==> src/rtl/pc_sequencer.sv <==
// Two-phase (FETCH/EXEC) program-counter sequencer: it fetches an instruction word,
// steps the decoder micro-state, and updates the PC when the instruction retires.
module pc_sequencer #(
  parameter logic [63:0] RESET_PC = 64'h0
) (
  input  logic        clock,
  input  logic        reset,
  output logic        imem_req,
  output logic [63:0] imem_addr,
  input  logic        imem_ack,
  input  logic [31:0] imem_data,
  output logic [31:0] instruction,
  output logic [1:0]  state,
  input  logic [1:0]  nextState,
  input  logic [1:0]  Psel,
  input  logic        PCsel,
  input  logic [63:0] K,
  input  logic [63:0] reg_in,
  output logic [63:0] pc_plus4,
  output logic [31:0] instr_count,
  output logic        align_err
);

  localparam logic PH_FETCH = 1'b0;
  localparam logic PH_EXEC  = 1'b1;

  logic        phase_q, phase_d;
  logic [63:0] pc_q, pc_d;
  logic [31:0] ir_q, ir_d;
  logic [1:0]  state_q, state_d;
  logic [31:0] count_q, count_d;
  logic        aerr_q, aerr_d;

  logic [63:0] offset;
  logic [63:0] target;

  assign pc_plus4    = pc_q + 64'd4;
  assign imem_req    = (phase_q == PH_FETCH);
  assign imem_addr   = pc_q;
  assign instruction = ir_q;
  assign state       = state_q;
  assign instr_count = count_q;
  assign align_err   = aerr_q;

  // Retire target; offsets are word counts, so they are scaled by 4 before adding.
  always_comb begin
    offset = PCsel ? K : reg_in;
    case (Psel)
      2'b00:   target = pc_q;
      2'b01:   target = pc_plus4;
      2'b10:   target = reg_in;
      default: target = pc_plus4 + (offset << 2);
    endcase
  end

  always_comb begin
    phase_d = phase_q;
    pc_d    = pc_q;
    ir_d    = ir_q;
    state_d = state_q;
    count_d = count_q;
    aerr_d  = aerr_q;
    if (phase_q == PH_FETCH) begin
      if (imem_ack) begin
        ir_d    = imem_data;
        state_d = 2'b00;
        phase_d = PH_EXEC;
      end
    end else if (nextState != 2'b00) begin
      state_d = nextState;
    end else begin
      // A misaligned target is still taken, rounded down, and flagged until reset.
      pc_d    = {target[63:2], 2'b00};
      count_d = count_q + 32'd1;
      state_d = 2'b00;
      phase_d = PH_FETCH;
      if (target[1:0] != 2'b00) begin
        aerr_d = 1'b1;
      end
    end
  end

  always_ff @(posedge clock or negedge reset) begin
    if (!reset) begin
      phase_q <= PH_FETCH;
      pc_q    <= RESET_PC;
      ir_q    <= 32'h0;
      state_q <= 2'b00;
      count_q <= 32'h0;
      aerr_q  <= 1'b0;
    end else begin
      phase_q <= phase_d;
      pc_q    <= pc_d;
      ir_q    <= ir_d;
      state_q <= state_d;
      count_q <= count_d;
      aerr_q  <= aerr_d;
    end
  end

endmodule

==> config.mk <==
export PLATFORM = asap7
export DESIGN_NAME = pc_sequencer
export DESIGN_NICKNAME = d
export VERILOG_FILES = /design/src/rtl/pc_sequencer.sv
export SDC_FILE = /design/constraint.sdc
export NUM_CORES = 1
export LEC_CHECK = 0
export BUFFER_PORTS_ARGS = -buffer_cell BUFx2_ASAP7_75t_R
export CAP_MARGIN = 5
export CORE_MARGIN = 0.5
export CORE_UTILIZATION = 46
export CORNER = BC
export DETAILED_ROUTE_END_ITERATION = 12
export PLACE_DENSITY_LB_ADDON = 0.3
export SETUP_SLACK_MARGIN = 50.0
export SLEW_MARGIN = 20
export SYNTH_ARGS = -nofsm -noshare
export SYNTH_HDL_FRONTEND = slang
export SYNTH_SLANG_ARGS = --single-unit
==> constraint.sdc <==
# times in ps, capacitances in fF
create_clock -name clock -period 1110 [get_ports clock]
set_input_delay 55.5 -clock clock [delete_from_list [all_inputs] [get_ports clock]]
set_output_delay 55.5 -clock clock [all_outputs]
set_load 0.5 [all_outputs]
==> run_results.csv, run 1 <==
group,metric,value,unit
outcome,status,"completed",
critical_path,start_kind,"register",
synthesis,synthFlopType,"DFFASRHQNx1",
critical_path,rrSetupSlack,470,ps
timing,fin_worst_skew,15.4,ps
final_layout,nets,2595,
place,place_hpwl,5.70,mm
timing,rsz0062_at_grt,"false",
routing,wirelength,7.44,mm
synthesis,synth_area,240,um2
final_layout,final_cells,2607,
critical_path,cp.required,1154,ps
routing,wl_per_cell,2.85,um
final_layout,drive_gt1_share,44.0,%
power,p_comb_share,65.1,%
routing,wl_m2,2.54,mm
routing,detail_route.drc_violations,0,
power,clkPwrFrac,15.7,%
timing,fmax,1.56,GHz
timing,final_hold_viol_count,0,
power,seqPwrFrac,19.1,%
critical_path,cp-end-kind,"register",
floorplan,die_w,23.8,um
routing,routed_via_density,8.46,
timing,min_period,640,ps
clocking,clk_pin_slew,11,ps
final_layout,antenna_cells,0,
global_routing,grt_overflow_total,0,
place,portBuffers,357,
clocking,worstSkewPairLatency,70,ps
place,dp.cells,2554,
clocking,cts_tree,"built",
routing,routed-wl-m3,3.62,mm
synthesis,yosysWarnings,1,
place,place.gp.congestion,0.640,
job,max_cap_viol_count,0,
power,p_leak,163,nW
clocking,clockRootBuffer,"BUFx8",
timing,fin_crit_sh,57.6,%
power,powerDensity,5900,nW/um2
timing,maxSlewHeadroom,28.3,%
power,sw_frac_of_total,42.6,%
floorplan,rows,84,
final_layout,area_delta_synth_final,16.2,%
routing,postRouteAntennaNets,0,
floorplan,pin_count,364,
timing,tns,0,ps
floorplan,start_util,46.4,%
power,switching_power,0.700,mW
clocking,h-tree-depth,4,
power,intPower,0.945,mW
timing,setup_viol,0,
clocking,ctsLongestPathBuffers,2,
global_routing,groute.usage.overall,15.4,%
synthesis,synth_top_area_share,20.5,%
hold_path,hp-class,"in -> reg",
synthesis,yosys.cell_types.count,47,
global_routing,grt_pass1_vias,19300,
clocking,cts_num_sinks,130,
final_layout,fillers,2799,
critical_path,critPathArrivalTime,684,ps
global_routing,grt_max_degree,74,
global_routing,grt_first_pass_wirelength,10.8,mm
synthesis,syn_avg_cell_area,0.119,um2
timing,max_slew.worst_pin.slew,229,ps
final_layout,mostFrequentLayoutCells,"376 x BUFx2, 219 x AO21x1, 195 x INVx1",
synthesis,ys_seq_area_share,20.5,%
timing,slew_viol_final,0,
clocking,cts_buffers,17,
final_layout,mostFrequentLayoutCell,"BUFx2",
routing,m4_length,1.07,mm
clocking,cts_setup_buffers,0,
power,ir_drop,1500,uV
synthesis,ys_async_sr_fraction,100,%
routing,vias,22100,
routing,drt_iter0_drc,580,
floorplan,dieArea,568,um2
floorplan,dieHeight,23.8,um
synthesis,ys_seq_elements,130,
floorplan,coreArea,517,um2
hold_path,hold_start,"imem_data[26]",
synthesis,synth_area_leaders,"DFFASRHQNx1 21%, XNOR2x2 8.9%, AO21x1 8.0%",
critical_path,reg2reg_from,"imem_addr[2]",
synthesis,synthCells,2007,
synthesis,yosys.area.top_type,"DFFASRHQNx1",
routing,drt_first_pass_iters,6,
critical_path,worst-path-max-fanout,29,
critical_path,crit_type,"reg -> reg",
critical_path,cp-startpoint,"imem_addr[2]",
==> critical path, cell delays in order (launching register included) <==
cell and delay, ps:
DFFASRHQNx1 66, OR5x1 74, OR3x1 95, OR4x1 87
NOR3x1 40, XOR2x2 34, OR5x1 40, OR3x1 31
OR5x1 37, AO31x2 17, AND3x1 17, XNOR2x1 10
AO221x1 19, OA21x2 16
==> through the flow <==
stage / power [mW] / util (%) / hold slack (ps) / setup slack [ps] / area [um2]
5_1_grt: 1.69 / 53.9 / 1.15 / 466 / 279
2_1_floorplan: 1.17 / - / 38.6 / 667 / 246
4_1_cts: 1.63 / 53.9 / 0.0307 / 497 / 278
3_5_place_dp: 1.37 / 52.0 / 41.8 / 505 / 269
6_report: 1.65 / 53.9 / 5.49 / 470 / 279
3_3_place_gp: 1.37 / 52.0 / 41.9 / 506 / 269
==> cell type report <==
class,count,area [um2],share of cell area (%)
clock buffer,17,5.31,1.90
clock inverter,15,3.13,1.12
inverter,200,8.82,3.16
multi-input combinational,1559,173,62.1
sequential,130,49.3,17.7
tap,168,4.90,1.76
tie,134,5.86,2.10
timing repair buffer,384,28.3,10.2
==> timing repair <==
| item | CTS | global route |
|---|---|---|
| endpoints found under the hold margin | 19 | 3 |
| setup endpoints to repair | 0 | 0 |
| hold buffers | 19 | 1 |
| gates resized for setup | 0 | 0 |
==> cell usage after synthesis, types with 2 or more instances <==
| library cell | count |
|---|---|
| BUFx2 | 109 |
| INVx2 | 3 |
| NAND2x1 | 76 |
| OAI22x1 | 4 |
| OR5x1 | 21 |
| OR4x1 | 60 |
| AOI211x1 | 22 |
| AO21x1 | 219 |
| OR3x1 | 89 |
| BUFx3 | 6 |
| NOR2x1 | 76 |
| INVx1 | 197 |
| AO221x1 | 37 |
| AND5x1 | 9 |
| AND2x2 | 152 |
| OR2x2 | 76 |
| OA31x2 | 13 |
| OA22x2 | 3 |
| NOR3x1 | 18 |
| AND3x1 | 61 |
| AOI22x1 | 8 |
| XOR2x2 | 22 |
| AO22x1 | 16 |
| AO31x2 | 11 |
| OAI21x1 | 50 |
| NAND3x1 | 17 |
| AO211x2 | 4 |
| XNOR2x1 | 5 |
| OA221x2 | 3 |
| OA211x2 | 54 |
| AND4x1 | 26 |
| MAJx2 | 32 |
| AO33x2 | 2 |
| AOI221x1 | 7 |
| AOI21x1 | 70 |
| DFFASRHQNx1 | 130 |
| OA21x2 | 143 |
| XNOR2x2 | 133 |
| AO32x1 | 15 |
==> logic make-up after synthesis <==
logic type               after synthesis  share of synthesized area (%)
AO/OA/AOI/OAI                        684                           32.8
XOR/XNOR                             160                           10.7
buffers and inverters                316                           7.25
adder cells (fa/ha/maj)               33                           1.84
flip-flops                           130                           20.5
AND/OR/NAND/NOR                      682                           26.8
other                                  2                         0.0365
==> sequential cells by signal, indices dropped and copies added, names as in the netlist <==
name and cells:
state 2, phase_q 1, instruction 32, align_err 1, imem_addr 62, instr_count 32
==> path summary, 6_finish.rpt <==
path                                    to  depth (start not counted)
min reg2reg                instr_count[31]                          2
min                        instruction[26]                          2
max reg2reg                  imem_addr[61]                         13
min in group asynchronous  instr_count[26]                          2
max                          imem_addr[61]                         13
max in group asynchronous    imem_addr[41]                          3
==> power by group through the flow <==
| stage | sequential [mW] | combinational [mW] | clock (mW) |
|---|---|---|---|
| 3_5_place_dp | 0.316 | 1.06 | 0 |
| 2_1_floorplan | 0.273 | 0.892 | 0 |
| 6_report | 0.315 | 1.07 | 0.259 |
| 4_1_cts | 0.313 | 1.06 | 0.260 |
| 5_1_grt | 0.318 | 1.10 | 0.269 |
| 3_3_place_gp | 0.315 | 1.05 | 0 |
==> per-layer routing <==
| metal | vias to the layer above | global-route usage (%) |
|---|---|---|
| M7 | - | 0 |
| M6 | 0 | 0 |
| M5 | 2 | 3.06 |
| M4 | 279 | 4.41 |
| M3 | 1887 | 31.9 |
| M2 | 12000 | 35.6 |
| M1 | 7846 | - |
No activity file was read; power rests on OpenSTA's default activity.
==> inputs of run 2 (changes only) <==
==> constraint.sdc (replaced) <==
# times in ps, capacitances in fF
create_clock -name clock -period 540 [get_ports clock]
set_input_delay 27 -clock clock [delete_from_list [all_inputs] [get_ports clock]]
set_output_delay 27 -clock clock [all_outputs]
set_load 0.5 [all_outputs]
==> run 2 against run 1 <==
- die area unchanged
- global-route usage increased by 0.58 points
- design area is 3.3% higher
- sequential cell count unchanged
- cell count increased by 4.9%
- worst hold slack got worse by 2.1 ps
- critical endpoint unchanged
- sequential power grew 95%
- core utilization up 1.8 points
- routed wire length rose by 3.7%
- via count up 3.3%
- combinational power increased by 120%
- sequential share of layout area fell by 0.57 points
==> run_results.csv, run 2 (synthesis gave the netlist of run 1 again) <==
group,metric,value,unit
place,portBuffers,357,
global_routing,grt_overflow_total,0,
critical_path,crit_family,"simple AND/OR/NAND/NOR gates",
critical_path,cp_cell_sequence,"OR5x1, BUFx3, NOR3x1, BUFx3, AND4x1, AO22x1, XNOR2x2, OR5x1, OA211x2, OA221x2, OR3x1, AND3x1, XNOR2x1, AO221x1, OA21x2",
routing,postRouteAntennaNets,0,
clocking,ctsLongestPathBuffers,2,
final_layout,drive_gt1_share,47.1,%
place,place_hpwl,5.87,mm
power,powerDensity,12000,nW/um2
critical_path,worst-path-max-fanout,20,
critical_path,crit_type,"reg -> reg",
routing,routed-wl-m3,3.75,mm
clocking,clk_pin_slew,11,ps
timing,fin_worst_skew,6.50,ps
global_routing,grt_pass1_vias,20100,
final_layout,nets,2723,
routing,drt_iter0_drc,505,
power,total_power,3.45,mW
clocking,worstSkewPairLatency,63,ps
floorplan,start_util,46.4,%
final_layout,mostFrequentLayoutCells,"473 x BUFx2, 219 x AO21x1, 195 x INVx1",
hold_path,hp-class,"in -> reg",
clocking,cts_num_sinks,130,
timing,final_hold_viol_count,0,
routing,drt_first_pass_iters,6,
timing,rsz0062_at_grt,"true",
timing,setup_viol,0,
timing,min_period,484,ps
floorplan,dieArea,568,um2
clocking,clockRootBuffer,"BUFx8",
place,place.gp.congestion,0.647,
floorplan,dieHeight,23.8,um
timing,slew_viol_final,0,
timing,fmax,2.07,GHz
power,p_leak,170,nW
critical_path,reg2reg_from,"imem_addr[5]",
floorplan,rows,84,
routing,vias,22800,
final_layout,antenna_cells,0,
routing,wl_m2,2.52,mm
global_routing,groute.usage.overall,16.0,%
routing,m4_length,1.19,mm
routing,detail_route.drc_violations,0,
routing,routed_via_density,8.33,
critical_path,crit_path_top_delay_cell,"DFFASRHQNx1",
final_layout,largest_reg_flops,62,
clocking,cts_tree,"built",
global_routing,grt_first_pass_wirelength,11.2,mm
critical_path,cp.required,587,ps
hold_path,hold_start,"reg_in[21]",
clocking,h-tree-depth,4,
place,place_ws,43.8,ps
critical_path,slowest_delay,53,ps
floorplan,pin_count,364,
timing,maxSlewHeadroom,27.3,%
critical_path,cp-end-kind,"register",
critical_path,critPathArrivalTime,531,ps
routing,wl_per_cell,2.82,um
final_layout,fin_util,55.7,%
floorplan,die_w,23.8,um
timing,finalWorstSetupSlack,56.0,ps
timing,fin_crit_sh,89.6,%
power,ir_drop,3090,uV
final_layout,mostFrequentLayoutCell,"BUFx2",
critical_path,cp-startpoint,"imem_addr[5]",
outcome,status,"completed",
critical_path,start_kind,"register",
job,max_cap_viol_count,0,
timing,tns,0,ps
timing,max_slew.worst_pin.slew,233,ps
routing,wirelength,7.71,mm
critical_path,crit_buf_inv,2,
global_routing,grt_max_degree,70,
final_layout,area_delta_synth_final,20.1,%
floorplan,coreArea,517,um2
clocking,cts_buffers,17,
-- run 2: final timing paths --
check	to	slack, ps	depth (start not counted)
worst min register to register	imem_addr[59]	43	1
worst max register to register	imem_addr[61]	56	15
max in group asynchronous	imem_addr[39]	378	4
worst max-delay path	imem_addr[61]	56	15
worst min-delay path	imem_addr[21]	3	4
min in group asynchronous	instr_count[25]	5	3
-- run 2: final cells by class --
class | instances | area, um2
multi-input combinational | 1559 | 173
fill | 2714 | 229
clock inverter | 13 | 2.19
clock buffer | 19 | 5.61
sequential | 130 | 49.3
tap | 168 | 4.90
inverter | 200 | 8.82
tie | 134 | 5.86
timing repair buffer | 512 | 38.1
-- run 2: where the power goes --
part,total (mW),internal [mW],leakage [nW],switching [mW]
registers,0.613,0.471,15.4,0.142
clock network,0.526,0.317,6.73,0.208
logic,2.31,1.21,148,1.10
-- run 2: repair_timing --
item,CTS,global route
setup endpoints to repair,7,12
gates resized for setup,3,6
cloned,0,0
hold buffers,114,2
endpoints found under the hold margin,78,2
setup buffers,0,11
pin swaps,0,1
-- run 2: per-stage QoR --
stage	area [um2]	instances	hold WS, ps
6_report	288	2735	3.38
5_1_grt	288	2735	0.632
4_1_cts	287	2722	0.00268
3_5_place_dp	271	2576	42.2
3_3_place_gp	271	2576	41.8
2_1_floorplan	246	2139	10.1
-- run 2: worst register-to-register path, delay by kind of cell (launching register included) --
kind / cells / stage delay (ps)
buffers and inverters: 2 / 62
AND/OR/NAND/NOR: 6 / 187
XOR/XNOR: 2 / 46
flip-flops: 1 / 53
AO/OA/AOI/OAI: 5 / 121
-- run 2: layer usage --
metal | part of all wire (%) | vias up | global-route usage [%]
M7 | 0 | - | 0
M5 | 3.2 | 0 | 3.58
M1 | - | 8101 | -
M3 | 49 | 2060 | 32.7
M6 | 0 | 0 | 0
M2 | 33 | 12300 | 36.7
M4 | 15 | 290 | 5.01
==> inputs of run 3 (changes only) <==
--- a/config.mk
+++ b/config.mk
@@ -7,8 +7,10 @@
 export LEC_CHECK = 0
 export BUFFER_PORTS_ARGS = -buffer_cell BUFx2_ASAP7_75t_R
 export CAP_MARGIN = 5
+export CELL_PAD_IN_SITES_DETAIL_PLACEMENT = 0
+export CELL_PAD_IN_SITES_GLOBAL_PLACEMENT = 1
 export CORE_MARGIN = 0.5
-export CORE_UTILIZATION = 46
+export CORE_UTILIZATION = 40
 export CORNER = BC
 export DETAILED_ROUTE_END_ITERATION = 12
 export PLACE_DENSITY_LB_ADDON = 0.3
==> run 3 against run 2 <==
- setup slack improved by 0.17 ps
- non-clock buffer count down 3
- combinational power about the same
- clock skew grew 5.6 ps
- design area increased by 0.60%
- maximum frequency barely moved
- worst hold slack got worse by 2.8 ps
- die area up 14%
- routed wire length rose by 2.0%
- clock power up 3%
- core utilization down 6.9 points
- sequential cell count did not move
==> run_results.csv, run 3 (synthesis gave the netlist of run 1 again) <==
group,metric,value,unit
outcome,status,"completed",
clocking,clockRootBuffer,"BUFx8",
timing,fmax,2.07,GHz
routing,vias,22500,
routing,routed_via_density,8.20,
routing,wirelength,7.86,mm
routing,detail_route.drc_violations,0,
clocking,h-tree-depth,4,
routing,postRouteAntennaNets,0,
timing,setup_viol,0,
critical_path,cp.required,585,ps
floorplan,start_util,40.4,%
final_layout,antenna_cells,0,
critical_path,reg2reg_from,"imem_addr[5]",
critical_path,worst-path-max-fanout,20,
floorplan,dieArea,650,um2
place,place.gp.congestion,0.632,
place,dp.cells,2586,
floorplan,pin_count,364,
global_routing,grt_pass1_vias,19600,
final_layout,nets,2720,
critical_path,critPathArrivalTime,529,ps
timing,fin_worst_skew,12.1,ps
global_routing,grt_first_pass_wirelength,11.4,mm
power,ir_drop,3540,uV
floorplan,rows,90,
critical_path,cp-startpoint,"imem_addr[5]",
clocking,cts_num_sinks,130,
critical_path,slowest_delay,53,ps
timing,hold_ws,0.563,ps
critical_path,crit_path_top_delay_cell,"DFFASRHQNx1",
place,portBuffers,357,
place,place_hpwl,6.05,mm
critical_path,crit_type,"reg -> reg",
place,place_ws,43.0,ps
global_routing,grt_overflow_total,0,
timing,final_hold_viol_count,0,
clocking,cts_tree,"built",
critical_path,start_kind,"register",
floorplan,dieHeight,25.5,um
job,max_cap_viol_count,0,
critical_path,path_common_cell,"OR5x1",
clocking,ctsLongestPathBuffers,2,
floorplan,die_w,25.5,um
final_layout,area_delta_synth_final,20.8,%
critical_path,crit_family,"simple AND/OR/NAND/NOR gates",
critical_path,cp_cell_sequence,"OR5x1, BUFx3, NOR3x1, BUFx4f, AND4x1, AO22x1, XNOR2x2, OR5x1, OA211x2, OA221x2, OR3x1, AND3x1, XNOR2x1, AO221x1, OA21x2",
power,powerDensity,12000,nW/um2
clocking,clk_pin_slew,11,ps
timing,min_period,484,ps
final_layout,drive_gt1_share,47.1,%
routing,drt_first_pass_iters,4,
final_layout,largest_reg_flops,62,
power,p_leak,171,nW
final_layout,final_cells,2744,
timing,finalWorstSetupSlack,56.1,ps
timing,slew_viol_final,0,
floorplan,coreArea,593,um2
clocking,worstSkewPairLatency,68,ps
routing,wl_per_cell,2.86,um
critical_path,crit_buf_inv,2,
timing,maxSlewHeadroom,24.3,%
critical_path,cp-end-kind,"register",
final_layout,mostFrequentLayoutCells,"471 x BUFx2, 219 x AO21x1, 195 x INVx1",
routing,drt_iter0_drc,523,
final_layout,mostFrequentLayoutCell,"BUFx2",
clocking,cts_buffers,17,
timing,max_slew.worst_pin.slew,242,ps
global_routing,grt_max_degree,96,
timing,fin_crit_sh,89.6,%
timing,rsz0062_at_grt,"false",
global_routing,groute.usage.overall,14.2,%
hold_path,hp-class,"in -> async",
timing,tns,0,ps
[run 3: changes by cell type in the layout (fill, tap and decap cells not counted), moves of 2 or more]
cell          delta
CKINVDCx6p67     +6
INVx5            -6
BUFx2            -2
BUFx3            -2
CKINVDCx8        +2
INVx4            +2
[run 3: final timing paths]
check	cells after the start	endpoint	slack, ps
max	15	imem_addr[61]	56
min	4	imem_addr[22]	0.6
max reg2reg	15	imem_addr[61]	56
min reg2reg	1	imem_addr[59]	43
max in group asynchronous	4	imem_addr[58]	456
min in group clock	4	imem_addr[17]	3
[run 3: worst register-to-register path, stage delays in order, from the launching register on]
cell         delay, ps
DFFASRHQNx1         53
OR5x1               44
BUFx3               28
NOR3x1              22
BUFx4f              29
AND4x1              47
AO22x1              30
XNOR2x2             35
OR5x1               39
OA211x2             28
OA221x2             28
OR3x1               21
AND3x1              16
XNOR2x1             10
AO221x1             19
OA21x2              16
[run 3: metal layers]
layer	up-vias	GRT usage (%)	wire, um
M5	0	2.65	180
M6	0	0	0
M7	-	0	0
M3	1723	28.3	3750
M2	12400	34.2	2960
M1	8096	-	-
M4	259	4.06	973
[run 3: layout make-up]
| cell class | instances | area, um2 |
|---|---|---|
| clock buffer | 17 | 5.31 |
| clock inverter | 15 | 4.10 |
| fill | 3227 | 303 |
| inverter | 200 | 8.82 |
| multi-input combinational | 1559 | 173 |
| sequential | 130 | 49.3 |
| tap | 180 | 5.25 |
| tie | 134 | 5.86 |
| timing repair buffer | 509 | 37.8 |
[run 3: repair_timing]
| item | 4_1_cts | 5_1_grt |
|---|---|---|
| hold buffers | 113 | 2 |
| setup buffers | 0 | 11 |
| endpoints found under the setup margin | 6 | 9 |
| resized for setup | 4 | 7 |
| endpoints found under the hold margin | 76 | 8 |
| pin swaps | 0 | 2 |
[run 3: report_power, final]
group,internal [mW],switching [mW]
combinational,1.21,1.09
clock,0.313,0.231
sequential,0.471,0.145
[run 3: metrics by stage]
| step | power, mW | cell area [um2] | utilization (%) |
|---|---|---|---|
| detailed placement | 2.85 | 271 | 45.6 |
| global placement | 2.84 | 271 | 45.6 |
| floorplan | 2.39 | 246 | - |
| global route | 3.57 | 290 | 48.8 |
| CTS | 3.43 | 288 | 48.6 |
| finish | 3.46 | 290 | 48.8 |
